**src/rtl/mem_lsu.sv**
```systemverilog
// MEM-stage load/store unit: single-outstanding req/ack data-bus access,
// pipeline stall while in flight, and the registered MEM/WB write-back triple.
module mem_lsu (
    input  logic        clk,
    input  logic        rst,
    input  logic [4:0]  mem_wd,
    input  logic        mem_wreg,
    input  logic [31:0] mem_wdata,
    input  logic [3:0]  mem_memop,
    input  logic [31:0] mem_addr,
    input  logic [31:0] mem_sdata,
    output logic        bus_req,
    output logic        bus_we,
    output logic [31:0] bus_addr,
    output logic [3:0]  bus_sel,
    output logic [31:0] bus_wdata,
    input  logic [31:0] bus_rdata,
    input  logic        bus_ack,
    output logic        stall_req,
    output logic [4:0]  wb_wd,
    output logic        wb_wreg,
    output logic [31:0] wb_wdata,
    output logic        addr_err
);

    localparam int DATA_W = 32;
    localparam int ADDR_W = 5;

    localparam logic [3:0] OP_LB  = 4'd1;
    localparam logic [3:0] OP_LBU = 4'd2;
    localparam logic [3:0] OP_LH  = 4'd3;
    localparam logic [3:0] OP_LHU = 4'd4;
    localparam logic [3:0] OP_LW  = 4'd5;
    localparam logic [3:0] OP_SB  = 4'd6;
    localparam logic [3:0] OP_SH  = 4'd7;
    localparam logic [3:0] OP_SW  = 4'd8;

    typedef enum logic {IDLE, BUS} state_t;

    state_t state;

    logic is_load;
    logic is_store;
    logic is_byte;
    logic is_half;
    logic is_word;
    logic misalign;
    logic mem_access;

    function automatic logic [3:0] lane_sel(input logic [3:0] op, input logic [1:0] a);
        logic [3:0] s;
        case (op)
            OP_LB, OP_LBU, OP_SB: s = 4'b0001 << a;
            OP_LH, OP_LHU, OP_SH: s = a[1] ? 4'b1100 : 4'b0011;
            OP_LW, OP_SW:         s = 4'b1111;
            default:              s = 4'b0000;
        endcase
        return s;
    endfunction

    function automatic logic [DATA_W-1:0] lane_wdata(input logic [3:0] op,
                                                     input logic [DATA_W-1:0] sdata);
        logic [DATA_W-1:0] w;
        case (op)
            OP_SB:   w = {4{sdata[7:0]}};
            OP_SH:   w = {2{sdata[15:0]}};
            default: w = sdata;
        endcase
        return w;
    endfunction

    // Picks the addressed lane(s) and sign- or zero-extends to a full register.
    function automatic logic [DATA_W-1:0] load_extend(input logic [3:0] op,
                                                      input logic [1:0] a,
                                                      input logic [DATA_W-1:0] rdata);
        logic        [7:0]        b;
        logic        [15:0]       h;
        logic signed [7:0]        bs;
        logic signed [15:0]       hs;
        logic signed [DATA_W-1:0] r;
        case (a)
            2'd0:    b = rdata[7:0];
            2'd1:    b = rdata[15:8];
            2'd2:    b = rdata[23:16];
            default: b = rdata[31:24];
        endcase
        h  = a[1] ? rdata[31:16] : rdata[15:0];
        bs = signed'(b);
        hs = signed'(h);
        case (op)
            OP_LB:   r = DATA_W'(bs);
            OP_LBU:  r = signed'({24'd0, b});
            OP_LH:   r = DATA_W'(hs);
            OP_LHU:  r = signed'({16'd0, h});
            default: r = signed'(rdata);
        endcase
        return unsigned'(r);
    endfunction

    always_comb begin
        is_load  = (mem_memop >= OP_LB) && (mem_memop <= OP_LW);
        is_store = (mem_memop >= OP_SB) && (mem_memop <= OP_SW);
        is_byte  = (mem_memop == OP_LB) || (mem_memop == OP_LBU) || (mem_memop == OP_SB);
        is_half  = (mem_memop == OP_LH) || (mem_memop == OP_LHU) || (mem_memop == OP_SH);
        is_word  = (mem_memop == OP_LW) || (mem_memop == OP_SW);
        mem_access = is_load || is_store;
        misalign = (is_half && mem_addr[0]) || (is_word && (mem_addr[1:0] != 2'b00));
    end

    // Stall drops in the ack cycle so the next instruction advances at that edge.
    always_comb begin
        stall_req = 1'b0;
        if (state == IDLE)
            stall_req = mem_access && !misalign;
        else
            stall_req = !bus_ack;
    end

    always_ff @(posedge clk or negedge rst) begin
        if (!rst) begin
            state     <= IDLE;
            bus_req   <= 1'b0;
            bus_we    <= 1'b0;
            bus_addr  <= '0;
            bus_sel   <= '0;
            bus_wdata <= '0;
            wb_wd     <= '0;
            wb_wreg   <= 1'b0;
            wb_wdata  <= '0;
            addr_err  <= 1'b0;
        end else begin
            addr_err <= 1'b0;
            case (state)
                IDLE: begin
                    if (!mem_access) begin
                        wb_wd    <= mem_wd;
                        wb_wreg  <= mem_wreg;
                        wb_wdata <= mem_wdata;
                    end else if (misalign) begin
                        addr_err <= 1'b1;
                        wb_wd    <= '0;
                        wb_wreg  <= 1'b0;
                        wb_wdata <= '0;
                    end else begin
                        state     <= BUS;
                        bus_req   <= 1'b1;
                        bus_we    <= is_store;
                        bus_addr  <= {mem_addr[31:2], 2'b00};
                        bus_sel   <= lane_sel(mem_memop, mem_addr[1:0]);
                        bus_wdata <= lane_wdata(mem_memop, mem_sdata);
                    end
                end
                BUS: begin
                    if (bus_ack) begin
                        state   <= IDLE;
                        bus_req <= 1'b0;
                        if (is_load) begin
                            wb_wd    <= mem_wd;
                            wb_wreg  <= mem_wreg;
                            wb_wdata <= load_extend(mem_memop, mem_addr[1:0], bus_rdata);
                        end else begin
                            wb_wd    <= '0;
                            wb_wreg  <= 1'b0;
                            wb_wdata <= '0;
                        end
                    end
                end
                default: state <= IDLE;
            endcase
        end
    end

    logic unused_ok;
    assign unused_ok = ^{is_byte, ADDR_W[0]};

endmodule
```
**config.mk**
```make
export PLATFORM = asap7
export DESIGN_NAME = mem_lsu
export DESIGN_NICKNAME = d
export VERILOG_FILES = /design/src/rtl/mem_lsu.sv
export SDC_FILE = /design/constraint.sdc
export NUM_CORES = 1
export LEC_CHECK = 0
export BUFFER_PORTS_ARGS = -buffer_cell BUFx2_ASAP7_75t_R
export CAP_MARGIN = 30
export CORE_MARGIN = 2
export CORE_UTILIZATION = 35
export CORNER = BC
export DETAILED_ROUTE_END_ITERATION = 6
export GPL_ROUTABILITY_DRIVEN = 0
export PLACE_DENSITY = 0.57
export SLEW_MARGIN = 20
export SYNTH_ARGS = -nofsm -noshare
export SYNTH_HDL_FRONTEND = slang
export SYNTH_SLANG_ARGS = --single-unit
```
**constraint.sdc**
```tcl
# times in ps, capacitances in fF
create_clock -name clk -period 330 [get_ports clk]
set_input_delay 0 -clock clk [delete_from_list [all_inputs] [get_ports clk]]
set_output_delay 0 -clock clk [all_outputs]
set_load 1 [all_outputs]
```
==> flow_metrics.tcl <==
set metrics [dict create \
    period_share_pct 85.26 \
    diodes 0 \
    rsz0062_at_grt "false" \
    startpoint_type "flip-flop" \
    worstSetupEndpointType "flip-flop" \
    synth_warnings 1 \
    place_area_um2 117.5 \
    peakVddDrop_uv 5240 \
    cts-root-buf "BUFx4" \
    synthFlopType "DFFASRHQNx1" \
    clock_sinks 108 \
    yosysSeqAreaShare_pct 43.35 \
    vias 9559 \
    slew_viol_final 0 \
    io_buffers 248 \
    crit_fanout 40 \
    yosys.area.top_type_share_pct 43.35 \
    synth_area_um2 94.45 \
    postLayoutCoreUtil_pct 55.26 \
    grt_pass1_wl_mm 4.590 \
    cts_made_buffers 9 \
    grt_max_degree 56 \
    fin_crit_ps 281.4 \
    setup_viol 0 \
    syn_area_per_cell_um2 0.1299 \
    grt.overflow.total 0 \
    viasPerCell 6.203 \
    final_common_cell "BUFx2" \
    synth_cells 727 \
    placeableCoreArea_um2 265.1 \
    outcome "complete, no violations" \
    wire_per_inst_um 2.049 \
    hpwl_mm 2.221 \
    design_area_um2 146.5 \
    cts.htree.levels 3 \
    die_width_um 20.43 \
    drt_iter0_markers 265 \
    critical_path_required_ps 370 \
    drtPass1Iterations 4 \
    synthToLayoutAreaGrowth_pct 55.08 \
    cts_buffer_depth 2 \
    rows 60 \
    grt_pass1_vias 8254 \
    fin_nets 1557 \
    die_h_um 20.43 \
    ant_nets 0 \
    cts.clk_slew.worst_paths_ps 27 \
    critPathArrivalTime_ps 321 \
    worst_pin_slew_ps 120.3 \
    holdCritPathClass "in -> reg" \
    ctsHoldBuffers 237 \
    drive_above_1_share_pct 57.99 \
    grt_usage_pct 8.627 \
    post_cts_resized 0 \
    synth-async-reset-ratio_pct 100.0 \
    clk-insertion-delay-late_ps 50 \
    final_cells 1541 \
    ys_types 32 \
    start_util_pct 35.63 \
    cts_tree "done" \
    post-cts-setup-buffers 0 \
    crit_type "reg -> reg" \
    tns_ps 0 \
    mostFrequentLayoutCells "BUFx2, INVx1, DFFASRHQNx1, TIEHIx1, AO21x1" \
    synth_top_area_cell "DFFASRHQNx1" \
    wl_mm 3.158 \
    finalHoldViolCount 0 \
    synth-seq-cells 108 \
    pin_count 251 \
    drc_errors 0 \
    relSlewSlack_pct 62.40 \
    cellPowerDensity_mw_per_mm2 14400 \
    dp.cells 1158 \
    fin_skew_ps 2.404 \
    maxCapViolations 0 \
    die_area_um2 417.3 \
    synth_area_leaders "DFFASRHQNx1, AO21x1, INVx1" \
    p_leak_nw 74.28 \
    fmax_ghz 3.554 \
]
==> logic make-up (layout without fill, tap and decap cells) <==
| logic type | count (synthesis) | after routing | synth area share, % |
|---|---|---|---|
| AO/OA/AOI/OAI | 270 | 270 | 31.07 |
| buffers and inverters | 203 | 789 | 11.47 |
| AND/OR/NAND/NOR | 142 | 142 | 13.68 |
| flip-flops | 108 | 108 | 43.35 |
| other | 2 | 110 | 0.09262 |
| XOR/XNOR | 2 | 2 | 0.3396 |
==> state kept, by name (all words and copies together), names as in the netlist <==
| name | cells |
|---|---|
| bus_sel | 4 |
| wb_wd | 5 |
| wb_wdata | 32 |
| state | 1 |
| bus_we | 1 |
| bus_req | 1 |
| wb_wreg | 1 |
| bus_wdata | 32 |
| bus_addr | 30 |
| addr_err | 1 |
==> final timing paths <==
path                                   startpoint  slack [ps]  depth (start not counted)                        to
min reg2reg                bus_sel[2]$_DFFE_PN0P_          40                          1    bus_sel[2]$_DFFE_PN0P_
max                               state$_DFF_PN0_          49                          9  wb_wdata[14]$_DFFE_PN0P_
max in group asynchronous                     rst         268                          6  bus_wdata[2]$_DFFE_PN0P_
min                                 bus_rdata[24]           2                          5  wb_wdata[24]$_DFFE_PN0P_
max reg2reg                       state$_DFF_PN0_          49                          9  wb_wdata[14]$_DFFE_PN0P_
min in group asynchronous                     rst          12                          6  wb_wdata[20]$_DFFE_PN0P_
==> critical path: stages, from the launching register on <==
cell and delay, ps:
DFFASRHQNx1 52, INVx1 21, NOR2x1 22, AND2x4 30, NOR2x2 15, INVx2 40, AO221x1 30, BUFx2 14
OA22x2 15, BUFx2 13
==> routing by layer <==
metal  wire length [µm]  GRT usage (%)
M2                 1104          18.81
M3                 1467          16.73
M4                  443          4.578
M5                  143          2.250
M6                    0              0
M7                    0              0
==> power by group <==
part	total, W	internal [W]	switching, W	leakage [nW]
Combinational	0.00105	0.000583	0.000469	60.3
Clock	0.000296	0.000104	0.000192	1.44
Sequential	0.000761	0.000693	0.0000685	12.6
==> cell type report <==
type                    instances  area, µm²
repair buffers                625      45.88
tie cells                     110      4.811
well taps                     120      3.499
inverters                     148      6.503
multi-input cells             414      42.65
fillers                      1472      118.6
clock inverters                 6      1.035
clock buffers                  10      1.152
flip-flops and latches        108      40.94
==> stage by stage <==
step	hold WS, ps	worst slack [ps]	total power (W)
after floorplan	-16.90	130.0	0.001317
after global placement	22.60	59.57	0.001621
after detailed placement	22.80	56.75	0.001626
after CTS	-27.56	53.04	0.002041
after global routing	0.04196	36.61	0.002190
final	1.729	48.63	0.002109
==> synthesized netlist by cell type, drive strengths merged, types with 3 or more instances <==
cell / instances
AND3: 42
INV: 148
NOR3: 3
AO221: 10
AND2: 35
NAND2: 29
OR3: 15
OA21: 59
BUF: 55
OA211: 49
OA22: 29
AND4: 6
AOI21: 24
OR2: 3
AO21: 93
DFFASRHQN: 108
NOR2: 8
Power figures use the tool's default switching activity.
